$ cat src/rtl/wb_arbiter_pkg.sv
// Shared core package: register-address and data-word types used by the
// register file, the functional units and the writeback arbiter, plus small
// index helpers for the arbiter.
package wb_arbiter_pkg;

  localparam int CORE_WIDTH = 64;
  localparam int CORE_NREGS = 32;
  localparam int CORE_AW    = $clog2(CORE_NREGS);

  typedef logic [CORE_AW-1:0]    reg_addr_t;
  typedef logic [CORE_WIDTH-1:0] data_t;

  // Width of a source index; at least one bit so single-source builds stay legal.
  function automatic int idx_width(input int n);
    return (n > 1) ? $clog2(n) : 1;
  endfunction

  // (idx + 1) mod n without a divider.
  function automatic int wrap_inc(input int idx, input int n);
    return (idx + 1 >= n) ? 0 : idx + 1;
  endfunction

endpackage

$ cat src/rtl/wb_rr_pick.sv
// Purpose: rotate-and-pick for writeback; scans sources from 'start', grants
//   x0 results unconditionally and up to NWRITE distinct nonzero rd results.
// Latency: purely combinational. Backpressure: a source not granted retries.
// Ports: valid/rd per source and start pointer in; grant vector, per-port
//   valid/source index, and the last nonzero-rd granted index out.
module wb_rr_pick
  import wb_arbiter_pkg::*;
#(
  parameter int NSRC   = 4,
  parameter int NWRITE = 1,
  parameter int AW     = 5,
  parameter int SW     = idx_width(NSRC)
) (
  input  logic [NSRC-1:0]           valid,
  input  logic [NSRC-1:0][AW-1:0]   rd,
  input  logic [SW-1:0]             start,
  output logic [NSRC-1:0]           grant,
  output logic [NWRITE-1:0]         port_vld,
  output logic [NWRITE-1:0][SW-1:0] port_src,
  output logic                      any_nz,
  output logic [SW-1:0]             last_src
);

  int   idx;
  int   cnt;
  logic dup;

  always_comb begin
    grant    = '0;
    port_vld = '0;
    port_src = '0;
    any_nz   = 1'b0;
    last_src = '0;
    idx      = 0;
    cnt      = 0;
    dup      = 1'b0;
    for (int k = 0; k < NSRC; k++) begin
      idx = (int'(start) + k) % NSRC;
      if (valid[idx]) begin
        if (rd[idx] == '0) begin
          // x0 results are absorbed here and never occupy a write port.
          grant[idx] = 1'b1;
        end else if (cnt < NWRITE) begin
          // Already-granted x0 sources carry rd 0, so they never match here.
          dup = 1'b0;
          for (int j = 0; j < NSRC; j++) begin
            if (grant[j] && (rd[j] == rd[idx])) dup = 1'b1;
          end
          if (!dup) begin
            grant[idx]    = 1'b1;
            port_vld[cnt] = 1'b1;
            port_src[cnt] = SW'(idx);
            any_nz        = 1'b1;
            last_src      = SW'(idx);
            cnt           = cnt + 1;
          end
        end
      end
    end
  end

endmodule

$ cat src/rtl/wb_arbiter.sv
// Purpose: writeback arbiter feeding NWRITE register file write ports from
//   NSRC functional units; no same-rd collisions, x0 writes filtered.
// Latency: one cycle, transfer at edge t appears on we/waddr/wdata after t.
// Backpressure: src_ready low for excess or conflicting sources; they hold.
// Ports: clk, rstn (async active-low); src_valid/src_rd/src_data in,
//   src_ready out; we/waddr/wdata registered outputs to the register file.
// Config: define WB_RR_EN for round-robin priority; otherwise fixed priority
//   with source 0 highest and no pointer register. Requires NWRITE <= NSRC.
module wb_arbiter
  import wb_arbiter_pkg::*;
#(
  parameter int WIDTH  = 64,
  parameter int NREGS  = 32,
  parameter int NSRC   = 4,
  parameter int NWRITE = 1
) (
  input  logic                                    clk,
  input  logic                                    rstn,
  input  logic [NSRC-1:0]                         src_valid,
  input  logic [NSRC-1:0][$clog2(NREGS)-1:0]      src_rd,
  input  logic [NSRC-1:0][WIDTH-1:0]              src_data,
  output logic [NSRC-1:0]                         src_ready,
  output logic [NWRITE-1:0]                       we,
  output logic [NWRITE-1:0][$clog2(NREGS)-1:0]    waddr,
  output logic [NWRITE-1:0][WIDTH-1:0]            wdata
);

  localparam int AW = $clog2(NREGS);
  localparam int SW = idx_width(NSRC);

  logic [SW-1:0]             start_ptr;
  logic [NSRC-1:0]           grant;
  logic [NWRITE-1:0]         port_vld;
  logic [NWRITE-1:0][SW-1:0] port_src;
  logic                      any_nz;
  logic [SW-1:0]             last_src;

  wb_rr_pick #(
    .NSRC   (NSRC),
    .NWRITE (NWRITE),
    .AW     (AW),
    .SW     (SW)
  ) u_pick (
    .valid    (src_valid),
    .rd       (src_rd),
    .start    (start_ptr),
    .grant    (grant),
    .port_vld (port_vld),
    .port_src (port_src),
    .any_nz   (any_nz),
    .last_src (last_src)
  );

`ifdef WB_RR_EN
  logic [SW-1:0] ptr_q;

  // Next scan starts just past the last source that won a write port.
  always_ff @(posedge clk or negedge rstn) begin
    if (!rstn) begin
      ptr_q <= '0;
    end else if (any_nz) begin
      ptr_q <= SW'(wrap_inc(int'(last_src), NSRC));
    end
  end

  assign start_ptr = ptr_q;
`else
  assign start_ptr = '0;
  logic unused_pick;
  assign unused_pick = ^{any_nz, last_src};
`endif

  // Sources share rstn, so ready is held low for the whole reset window.
  assign src_ready = grant & {NSRC{rstn}};

  always_ff @(posedge clk or negedge rstn) begin
    if (!rstn) begin
      we    <= '0;
      waddr <= '0;
      wdata <= '0;
    end else begin
      for (int p = 0; p < NWRITE; p++) begin
        we[p] <= port_vld[p];
        // Idle ports keep their last address/data; only we drops.
        if (port_vld[p]) begin
          waddr[p] <= src_rd[port_src[p]];
          wdata[p] <= src_data[port_src[p]];
        end
      end
    end
  end

endmodule
$ cat config.mk
export PLATFORM = ihp-sg13g2
export DESIGN_NAME = wb_arbiter
export DESIGN_NICKNAME = d
export VERILOG_FILES = /design/src/rtl/wb_arbiter_pkg.sv /design/src/rtl/wb_rr_pick.sv /design/src/rtl/wb_arbiter.sv
export SDC_FILE = /design/constraint.sdc
export NUM_CORES = 1
export LEC_CHECK = 0
export BUFFER_PORTS_ARGS = -buffer_cell sg13g2_buf_2
export CAP_MARGIN = 40
export CORE_MARGIN = 35
export CORE_UTILIZATION = 40
export CTS_CLUSTER_DIAMETER = 120
export DETAILED_ROUTE_END_ITERATION = 8
export PLACE_DENSITY = 0.73
export SYNTH_ARGS = -nofsm -noshare
export SYNTH_HDL_FRONTEND = slang
export SYNTH_SLANG_ARGS = --single-unit
export TNS_END_PERCENT = 1
$ cat constraint.sdc
create_clock -name clk -period 4.35 [get_ports clk]
set_clock_uncertainty 0.1 [all_clocks]
set_input_delay 0.2175 -clock clk [delete_from_list [all_inputs] [get_ports clk]]
set_output_delay 0.2175 -clock clk [all_outputs]
set_load 0.005 [all_outputs]
==> flow_metrics.py, run 1 <==
metrics = {
    "status": {
        "status": "finished with violations",
        "violations": "fanout limit",
    },
    "cells_and_area": {
        "final_area_sq_um": 13200,
        "final_common_cell": "buf_2",
        "nNetsFinal": 1264,
        "area.growth.synth_to_final_pct": 42.4,
        "drive_above_1_share_pct": 38.6,
        "final_cell_mix": "355 x buf_2, 151 x inv_1, 128 x mux2_1",
        "diodes": 0,
    },
    "global_routing": {
        "grt_pass1_wl_mm": 46.5,
        "antenna_found_initial": 0,
        "grt_max_degree": 17,
        "grt_pass1_vias": 5770,
        "gr-total-overflow": 0,
        "grtUsageTotal_pct": 8.86,
    },
    "power_and_ir_drop": {
        "p_per_area_nw_per_um2": 163,
        "leakagePower_nw": 669,
        "total_power_mw": 2.17,
        "ir_worst_vdd_v": 0.00161,
    },
    "timing": {
        "period_share_pct": 52.3,
        "drv_fanout": 1,
        "final_hold_viol_count": 0,
        "setup_viol": 0,
        "worst_pin_slew_ns": 0.289,
        "rsz0062_at_grt": "no",
        "max_slew_margin_pct": 88.5,
        "fmax_mhz": 440,
        "setup_tns_ns": 0,
        "final-max-slew-violation-count": 0,
        "period_minus_slack_ns": 2.27,
    },
    "worst_setup_path": {
        "cp-start-kind": "primary input",
        "crit_fanout": 8,
        "worstPathArrival_ns": 2.32,
        "max_stage_delay_ns": 0.28,
        "path_class": "primary input to flop",
        "worstPathCellList": "buf_2, or4_1, o21ai_1, nand3_1, o21ai_1, buf_1, buf_1, buf_1, mux2_1, o21ai_1",
        "critical_path_buf_inv_count": 4,
        "slowest_stage": "o21ai_1",
        "crit_family": "buffers and inverters",
        "crit_required_ns": 4.40,
        "end_kind": "flop",
    },
    "routing": {
        "drtIter0Drc": 204,
        "wirelength_mm": 34.7,
        "antenna_left": 0,
        "first_pass_iters": 4,
        "routedWlPerCell_microns": 35.0,
        "avgViaCountPerCell": 5.36,
        "vias": 5306,
        "drcViolationCount": 0,
    },
    "logic_synthesis": {
        "syn_avg_cell_area_sq_um": 15.9,
        "synth_xor_area_share_pct": 3.12,
        "synthMuxAreaShare_pct": 27.1,
        "netlist_area_sq_um": 9310,
        "syn_nets": 868,
        "ys_seq_area_share_pct": 36.9,
        "ys_seq_elements": 70,
        "yosysWarnings": 1,
        "synth.distinct_cells": 27,
        "synth_simple_gate_area_share_pct": 2.96,
        "synth_compound_area_share_pct": 15.9,
        "syn-instance-count": 586,
        "synth_comb_area_leader": "multiplexers",
    },
    "floorplan": {
        "row_count": 39,
        "die_h_microns": 223,
        "die_width_microns": 223,
        "floorplan.initialDensity_pct": 41.5,
        "n_tap_cell": 0,
        "ioPinCount": 356,
        "coreArea_sq_um": 22400,
        "die_area_sq_um": 49500,
    },
    "clock_network": {
        "h-tree-depth": 4,
        "clock_latency_ns": 0.28,
        "cts_buffers": 17,
        "post_cts_resized": 0,
        "cts_root_buf": "buf_8",
        "cts_setup_buffers": 0,
        "hold_buffers": 0,
        "ctsLongestPathBuffers": 2,
        "tritoncts": "built",
        "cts.sinks": 70,
        "worst_setup_hold_path_clk_slew_ns": 0.03,
    },
    "place": {
        "placed_area_sq_um": 12400,
        "hpwl_mm": 30.8,
        "port_buffers": 355,
        "gp_congestion": 0.636,
    },
    "min_path": {
        "hold_class": "primary input to asynchronous set/reset pin",
    },
    "run": {
        "maxCapViolations": 0,
    },
}
-- synthesized netlist by cell type --
master / n / area share [%]
xor2_1: 15 / 2.3
buf_16: 2 / 0.98
mux2_1: 128 / 25
a21oi_1: 2 / 0.20
nand3_1: 4 / 0.39
buf_2: 16 / 1.6
buf_1: 13 / 1.0
a22oi_1: 70 / 8.2
nor2b_1: 2 / 0.20
nor2_1: 2 / 0.16
a21o_1: 2 / 0.27
buf_4: 3 / 0.47
buf_8: 7 / 1.8
o21ai_1: 73 / 7.1
dfrbpq_1: 70 / 37
or2_1: 1 / 0.098
or4_1: 2 / 0.31
nand2b_1: 1 / 0.098
xnor2_1: 5 / 0.78
nor4_1: 4 / 0.47
nor3_1: 3 / 0.29
and2_1: 4 / 0.39
and3_1: 3 / 0.41
inv_1: 141 / 8.2
mux2_2: 10 / 2.1
nand2_1: 2 / 0.16
a221oi_1: 1 / 0.16
-- logic make-up after synthesis --
logic type,count (synthesis)
AO/OA/AOI/OAI,148
XOR/XNOR,20
buffers and inverters,182
flip-flops,70
multiplexers,138
AND/OR/NAND/NOR,28
-- metal layers --
layer	vias to the layer above	GRT usage (%)	wire length (microns)
Metal5	-	0	0
Metal3	78	15.2	16200
Metal4	0	0	414
Metal2	2391	20.7	18100
Metal1	2837	-	-
-- metrics by stage --
step                cells  setup slack, ns  util (%)  hold slack (ns)
finish                990             2.08      59.1           0.0612
global route          990             1.82      59.1           0.0583
CTS                   990             2.06      59.1           0.0512
detailed placement    963             1.77      55.5            0.227
global placement      963             1.87      55.5            0.220
floorplan             586             2.75         -            0.215
-- cell type report --
cell class	instances	area, sq um
Fill cell	1234	9180
Multi-Input combinational cell	334	4570
Timing Repair Buffer	418	3680
Sequential cell	70	3430
Inverter	141	767
Clock buffer	17	749
Clock inverter	10	54.4
-- flip-flops by register name, indices dropped and copies added (netlist names) --
name   flops
we         1
waddr      5
wdata     64
-- worst register-to-register path, delay by kind of cell, from the launching register on --
kind           cells  stage delay (ns)
flip-flops         1             0.20
AO/OA/AOI/OAI      2             0.14
-- where the power goes --
| group | switching, mW | internal [mW] |
|---|---|---|
| Clock | 0.236 | 0.556 |
| Sequential | 0.0260 | 0.950 |
| Combinational | 0.177 | 0.220 |
-- path summary, 6_finish.rpt --
kind	start	to	slack [ns]	depth (start not counted)
min reg2reg	wdata[43]	wdata[43]	0.23	2
max reg2reg	wdata[2]	wdata[2]	3.78	2
min	rstn	wdata[39]	0.06	1
max in group asynchronous	rstn	wdata[0]	3.32	4
max	src_rd[2]	wdata[35]	2.08	10
min in group clk	src_data[250]	wdata[58]	0.08	4
No activity file was read; power rests on OpenSTA's default activity.
==> run 2: changes to the inputs <==
==> constraint.sdc (replaced) <==
create_clock -name clk -period 2.17 [get_ports clk]
set_clock_uncertainty 0.1 [all_clocks]
set_input_delay 0.1085 -clock clk [delete_from_list [all_inputs] [get_ports clk]]
set_output_delay 0.1085 -clock clk [all_outputs]
set_load 0.005 [all_outputs]
==> run 2 against run 1 <==
Power up 120%. Largest power group unchanged. Final cell count up 21%. Critical path depth up 2. Combinational power rose to 2.9 times the previous value. The flow still finishes with violations (fanout limit). Die area unchanged. Via count up 32%. Cell area up 25%. Wire length up 27%. Sequential cell count unchanged. Clock-buffer cell count unchanged.
==> flow_metrics.py, run 2 (synthesized netlist as in run 1, its figures left out) <==
metrics = {
    "status": {
        "status": "finished with violations",
        "violations": "fanout limit",
    },
    "power_and_ir_drop": {
        "ir_worst_vdd_v": 0.00615,
        "p_per_area_nw_per_um2": 284,
        "leakagePower_nw": 556,
    },
    "floorplan": {
        "die_h_microns": 223,
        "die_width_microns": 223,
        "floorplan.initialDensity_pct": 41.5,
        "ioPinCount": 356,
        "die_area_sq_um": 49500,
        "n_tap_cell": 0,
        "row_count": 39,
        "coreArea_sq_um": 22400,
    },
    "cells_and_area": {
        "nNetsFinal": 1474,
        "layoutNonFillerInstCount": 1200,
        "final_util_pct": 73.9,
        "drive_above_1_share_pct": 33.0,
        "largest_reg_flops": 64,
        "fillCellCount": 900,
        "diodes": 0,
        "regMostFlops": "wdata",
        "top_regs": "wdata: 64 flops, waddr: 5 flops, we: 1 flops",
        "area.growth.synth_to_final_pct": 78.1,
        "final_common_cell": "buf_2",
        "final_area_sq_um": 16600,
        "final_cell_mix": "364 x buf_2, 190 x dlygate4sd3_1, 151 x inv_1",
    },
    "clock_network": {
        "cts_root_buf": "buf_8",
        "cts_buffers": 17,
        "clock_latency_ns": 0.30,
        "worst_setup_hold_path_clk_slew_ns": 0.03,
        "ctsLongestPathBuffers": 2,
        "tritoncts": "built",
        "h-tree-depth": 4,
        "cts.sinks": 70,
    },
    "min_path": {
        "holdCritStartpoint": "src_data[42]",
        "min_path_cells": 4,
        "hold_class": "primary input to flop",
        "whs_endpoint": "wdata[42]",
    },
    "routing": {
        "wirelength_mm": 44.0,
        "drcViolationCount": 0,
        "drtIter0Drc": 594,
        "vias": 7013,
        "antenna_left": 0,
        "routedWlPerCell_microns": 36.7,
        "avgViaCountPerCell": 5.84,
        "first_pass_iters": 5,
    },
    "global_routing": {
        "grt_pass1_wl_mm": 58.7,
        "gr-total-overflow": 0,
        "grt_max_degree": 17,
        "antenna_found_initial": 0,
        "grt_pass1_vias": 6804,
        "grtUsageTotal_pct": 11.2,
    },
    "place": {
        "port_buffers": 355,
        "gp_congestion": 0.628,
        "hpwl_mm": 31.0,
        "dp.cells": 982,
        "placed_area_sq_um": 12700,
    },
    "worst_setup_path": {
        "r2r-end": "wdata[55]",
        "end_kind": "flop",
        "timing.rr.start": "wdata[55]",
        "reg2reg_depth": 3,
        "cp-start-kind": "primary input",
        "reg2reg_slack_ns": 1.22,
        "crit_fanout": 8,
        "worstPathArrival_ns": 2.21,
        "path_class": "primary input to flop",
        "crit_required_ns": 2.25,
    },
    "timing": {
        "fmax_mhz": 468,
        "setup_viol": 0,
        "whs_ns": 0.0126,
        "period_minus_slack_ns": 2.14,
        "drv_fanout": 1,
        "final_hold_viol_count": 0,
        "worst_pin_slew_ns": 0.268,
        "period_share_pct": 98.5,
        "setup_tns_ns": 0,
        "rsz0062_at_grt": "yes",
        "max_slew_margin_pct": 89.3,
        "final-max-slew-violation-count": 0,
    },
    "run": {
        "maxCapViolations": 0,
    },
}
==> run 2: metrics by stage <==
stage	setup WS (ns)	total power, mW
detailed placement	0.362	2.78
floorplan	0.680	2.36
global placement	0.378	2.77
finish	0.0333	4.71
CTS	0.0338	4.64
global route	-0.0679	4.86
==> run 2: how the worst max path moves through the flow <==
stage                     slack [ns]        from  cells after the start         to
after floorplan                 0.68   src_rd[2]                     10  wdata[13]
after global placement          0.38   src_rd[2]                     11  wdata[50]
after detailed placement        0.36   src_rd[2]                     11  wdata[50]
after CTS                       0.03  src_rd[10]                     11  wdata[17]
after global routing           -0.07  src_rd[10]                     12  wdata[55]
final                           0.03  src_rd[10]                     12  wdata[55]
==> run 2: critical path, stage by stage <==
cell           delay (ns)
buf_2                0.08
or4_1                0.25
o21ai_1              0.13
nand3_1              0.12
o21ai_1              0.15
buf_8                0.12
buf_4                0.12
buf_1                0.11
mux2_1               0.16
dlygate4sd3_1        0.38
o21ai_1              0.08
dlygate4sd3_1        0.39
==> run 2: final cells by class <==
type	count	area (sq um)	area share, %
Clock buffer	17	749	4.52
Multi-Input combinational cell	334	4570	27.6
Clock inverter	10	54.4	0.328
Inverter	141	767	4.63
Sequential cell	70	3430	20.7
Timing Repair Buffer	628	7010	42.3
==> run 2: report_power, final <==
group | switching, mW | internal (mW)
Sequential | 0.0588 | 1.90
Clock | 0.476 | 1.12
Combinational | 0.443 | 0.710
Total | 0.978 | 3.73
==> run 2: repair_timing <==
| action | CTS | global route |
|---|---|---|
| hold endpoints to repair | 68 | 6 |
| endpoints found under the setup margin | 0 | 9 |
| setup buffers | 0 | 1 |
| hold buffers | 180 | 11 |
| gates resized for setup | 0 | 1 |
==> run 2: routing by layer <==
layer	global-route usage [%]	wire length (microns)	vias to the layer above
Metal5	0	28	-
Metal4	0.274	2350	12
Metal3	16.2	17900	390
Metal2	29.7	23800	3350
Metal1	-	-	3261
==> run 3: changes to the inputs <==
--- a/config.mk
+++ b/config.mk
@@ -12,6 +12,7 @@
 export CTS_CLUSTER_DIAMETER = 120
 export DETAILED_ROUTE_END_ITERATION = 8
 export PLACE_DENSITY = 0.73
+export RECOVER_POWER = 50
 export SYNTH_ARGS = -nofsm -noshare
 export SYNTH_HDL_FRONTEND = slang
 export SYNTH_SLANG_ARGS = --single-unit
==> run 3 against run 2 <==
Final cell count unchanged. Largest power group unchanged. Sequential power about the same. Critical endpoint unchanged. The run still ends with fanout limit unresolved. Cell area down 0.80%. Non-clock buffer count unchanged. Via count about the same.
==> flow_metrics.py, run 3 (synthesized netlist as in run 1, its figures left out) <==
metrics = {
    "timing": {
        "drv_fanout": 1,
        "period_share_pct": 98.0,
        "fmax_mhz": 470,
        "max_slew_margin_pct": 89.5,
        "setup_tns_ns": 0,
        "period_minus_slack_ns": 2.13,
        "rsz0062_at_grt": "yes",
        "worst_pin_slew_ns": 0.264,
        "final-max-slew-violation-count": 0,
        "setup_viol": 0,
        "whs_ns": 0.0127,
        "final_hold_viol_count": 0,
    },
    "power_and_ir_drop": {
        "leakagePower_nw": 554,
        "p_per_area_nw_per_um2": 284,
        "ir_worst_vdd_v": 0.00631,
    },
    "place": {
        "port_buffers": 355,
        "hpwl_mm": 31.0,
        "dp.cells": 982,
        "gp_congestion": 0.628,
    },
    "cells_and_area": {
        "area.growth.synth_to_final_pct": 76.7,
        "largest_reg_flops": 64,
        "diodes": 0,
        "nNetsFinal": 1474,
        "fillCellCount": 946,
        "drive_above_1_share_pct": 26.9,
        "final_cell_mix": "291 x buf_2, 190 x dlygate4sd3_1, 151 x inv_1",
        "layoutNonFillerInstCount": 1200,
        "regMostFlops": "wdata",
        "final_common_cell": "buf_2",
        "final_util_pct": 73.3,
        "top_regs": "wdata: 64 flops, waddr: 5 flops, we: 1 flops",
    },
    "floorplan": {
        "die_h_microns": 223,
        "die_area_sq_um": 49500,
        "floorplan.initialDensity_pct": 41.5,
        "n_tap_cell": 0,
        "coreArea_sq_um": 22400,
        "die_width_microns": 223,
        "row_count": 39,
        "ioPinCount": 356,
    },
    "global_routing": {
        "grtUsageTotal_pct": 11.2,
        "gr-total-overflow": 0,
        "grt_pass1_wl_mm": 58.7,
        "antenna_found_initial": 0,
        "grt_max_degree": 17,
        "grt_pass1_vias": 6804,
    },
    "worst_setup_path": {
        "slowest_stage": "dlygate4sd3_1",
        "crit_required_ns": 2.25,
        "worstPathArrival_ns": 2.21,
        "worstPathCellList": "buf_2, or4_1, o21ai_1, nand3_1, o21ai_1, buf_8, buf_4, buf_1, mux2_1, dlygate4sd3_1, o21ai_1, dlygate4sd3_1",
        "cp-startpoint": "src_rd[10]",
        "crit_top_cell": "o21ai_1",
        "timing.rr.start": "wdata[17]",
        "cp-start-kind": "primary input",
        "end_kind": "flop",
        "max_stage_delay_ns": 0.39,
        "path_class": "primary input to flop",
        "crit_fanout": 8,
    },
    "min_path": {
        "holdCritStartpoint": "src_data[42]",
        "hold_class": "primary input to flop",
    },
    "routing": {
        "vias": 7010,
        "first_pass_iters": 4,
        "antenna_left": 0,
        "wirelength_mm": 44.0,
        "routedWlPerCell_microns": 36.7,
        "drcViolationCount": 0,
        "drtIter0Drc": 647,
        "avgViaCountPerCell": 5.84,
    },
    "clock_network": {
        "cts_buffers": 17,
        "ctsLongestPathBuffers": 2,
        "h-tree-depth": 4,
        "worst_setup_hold_path_clk_slew_ns": 0.03,
        "cts_root_buf": "buf_8",
        "tritoncts": "built",
        "cts.sinks": 70,
        "clock_latency_ns": 0.30,
    },
    "run": {
        "maxCapViolations": 0,
    },
    "status": {
        "status": "finished with violations",
        "violations": "fanout limit",
    },
}
[run 3: report_power, final]
| part | switching (mW) | internal [mW] |
|---|---|---|
| clock | 0.477 | 1.12 |
| combinational | 0.440 | 0.679 |
| sequential | 0.0573 | 1.90 |
[run 3: per-stage QoR]
step           total power [mW]  worst slack, ns  area [sq um]
2_1_floorplan              2.36            0.680          9310
3_3_place_gp               2.77            0.378         12700
3_5_place_dp               2.78            0.362         12700
4_1_cts                    4.64           0.0338         16400
5_1_grt                    4.83          -0.0679         16400
6_report                   4.67           0.0430         16400
[run 3: area by class of cell]
cell class / instances / area, sq um / share of cell area (%)
flip-flops and latches: 70 / 3430 / 20.9
clock buffers: 17 / 749 / 4.56
inverters: 141 / 767 / 4.67
clock inverters: 10 / 54.4 / 0.331
multi-input cells: 334 / 4570 / 27.8
repair buffers: 628 / 6870 / 41.8
[run 3: timing repair]
action	CTS	global route
hold buffers	180	11
endpoints found under the setup margin	0	9
setup buffers	0	1
endpoints found under the hold margin	68	6
resized for setup	0	1
[run 3: critical path, delay by kind of cell]
| kind | cells | cell delay [ns] |
|---|---|---|
| buffers and inverters | 6 | 1.20 |
| AOI/OAI and AO/OA | 3 | 0.37 |
| and+or+nand+nor | 2 | 0.37 |
| muxes | 1 | 0.16 |
[run 3: worst paths after layout]
check	slack, ns	end	cells after the start
setup / recovery	0.04	wdata[55]	12
min in group asynchronous	0.40	wdata[5]	2
max in group asynchronous	0.87	wdata[14]	5
setup reg to reg	1.22	wdata[17]	3
hold reg to reg	0.24	wdata[42]	2
hold / removal	0.01	wdata[42]	4
[run 3: routing by layer]
| metal | track usage, % | share of wire, % | wire length (microns) | up-vias |
|---|---|---|---|---|
| Metal1 | - | - | - | 3263 |
| Metal5 | 0 | 0.098 | 43 | - |
| Metal4 | 0.274 | 5.6 | 2490 | 4 |
| Metal3 | 16.2 | 41 | 17900 | 374 |
| Metal2 | 29.7 | 54 | 23600 | 3369 |
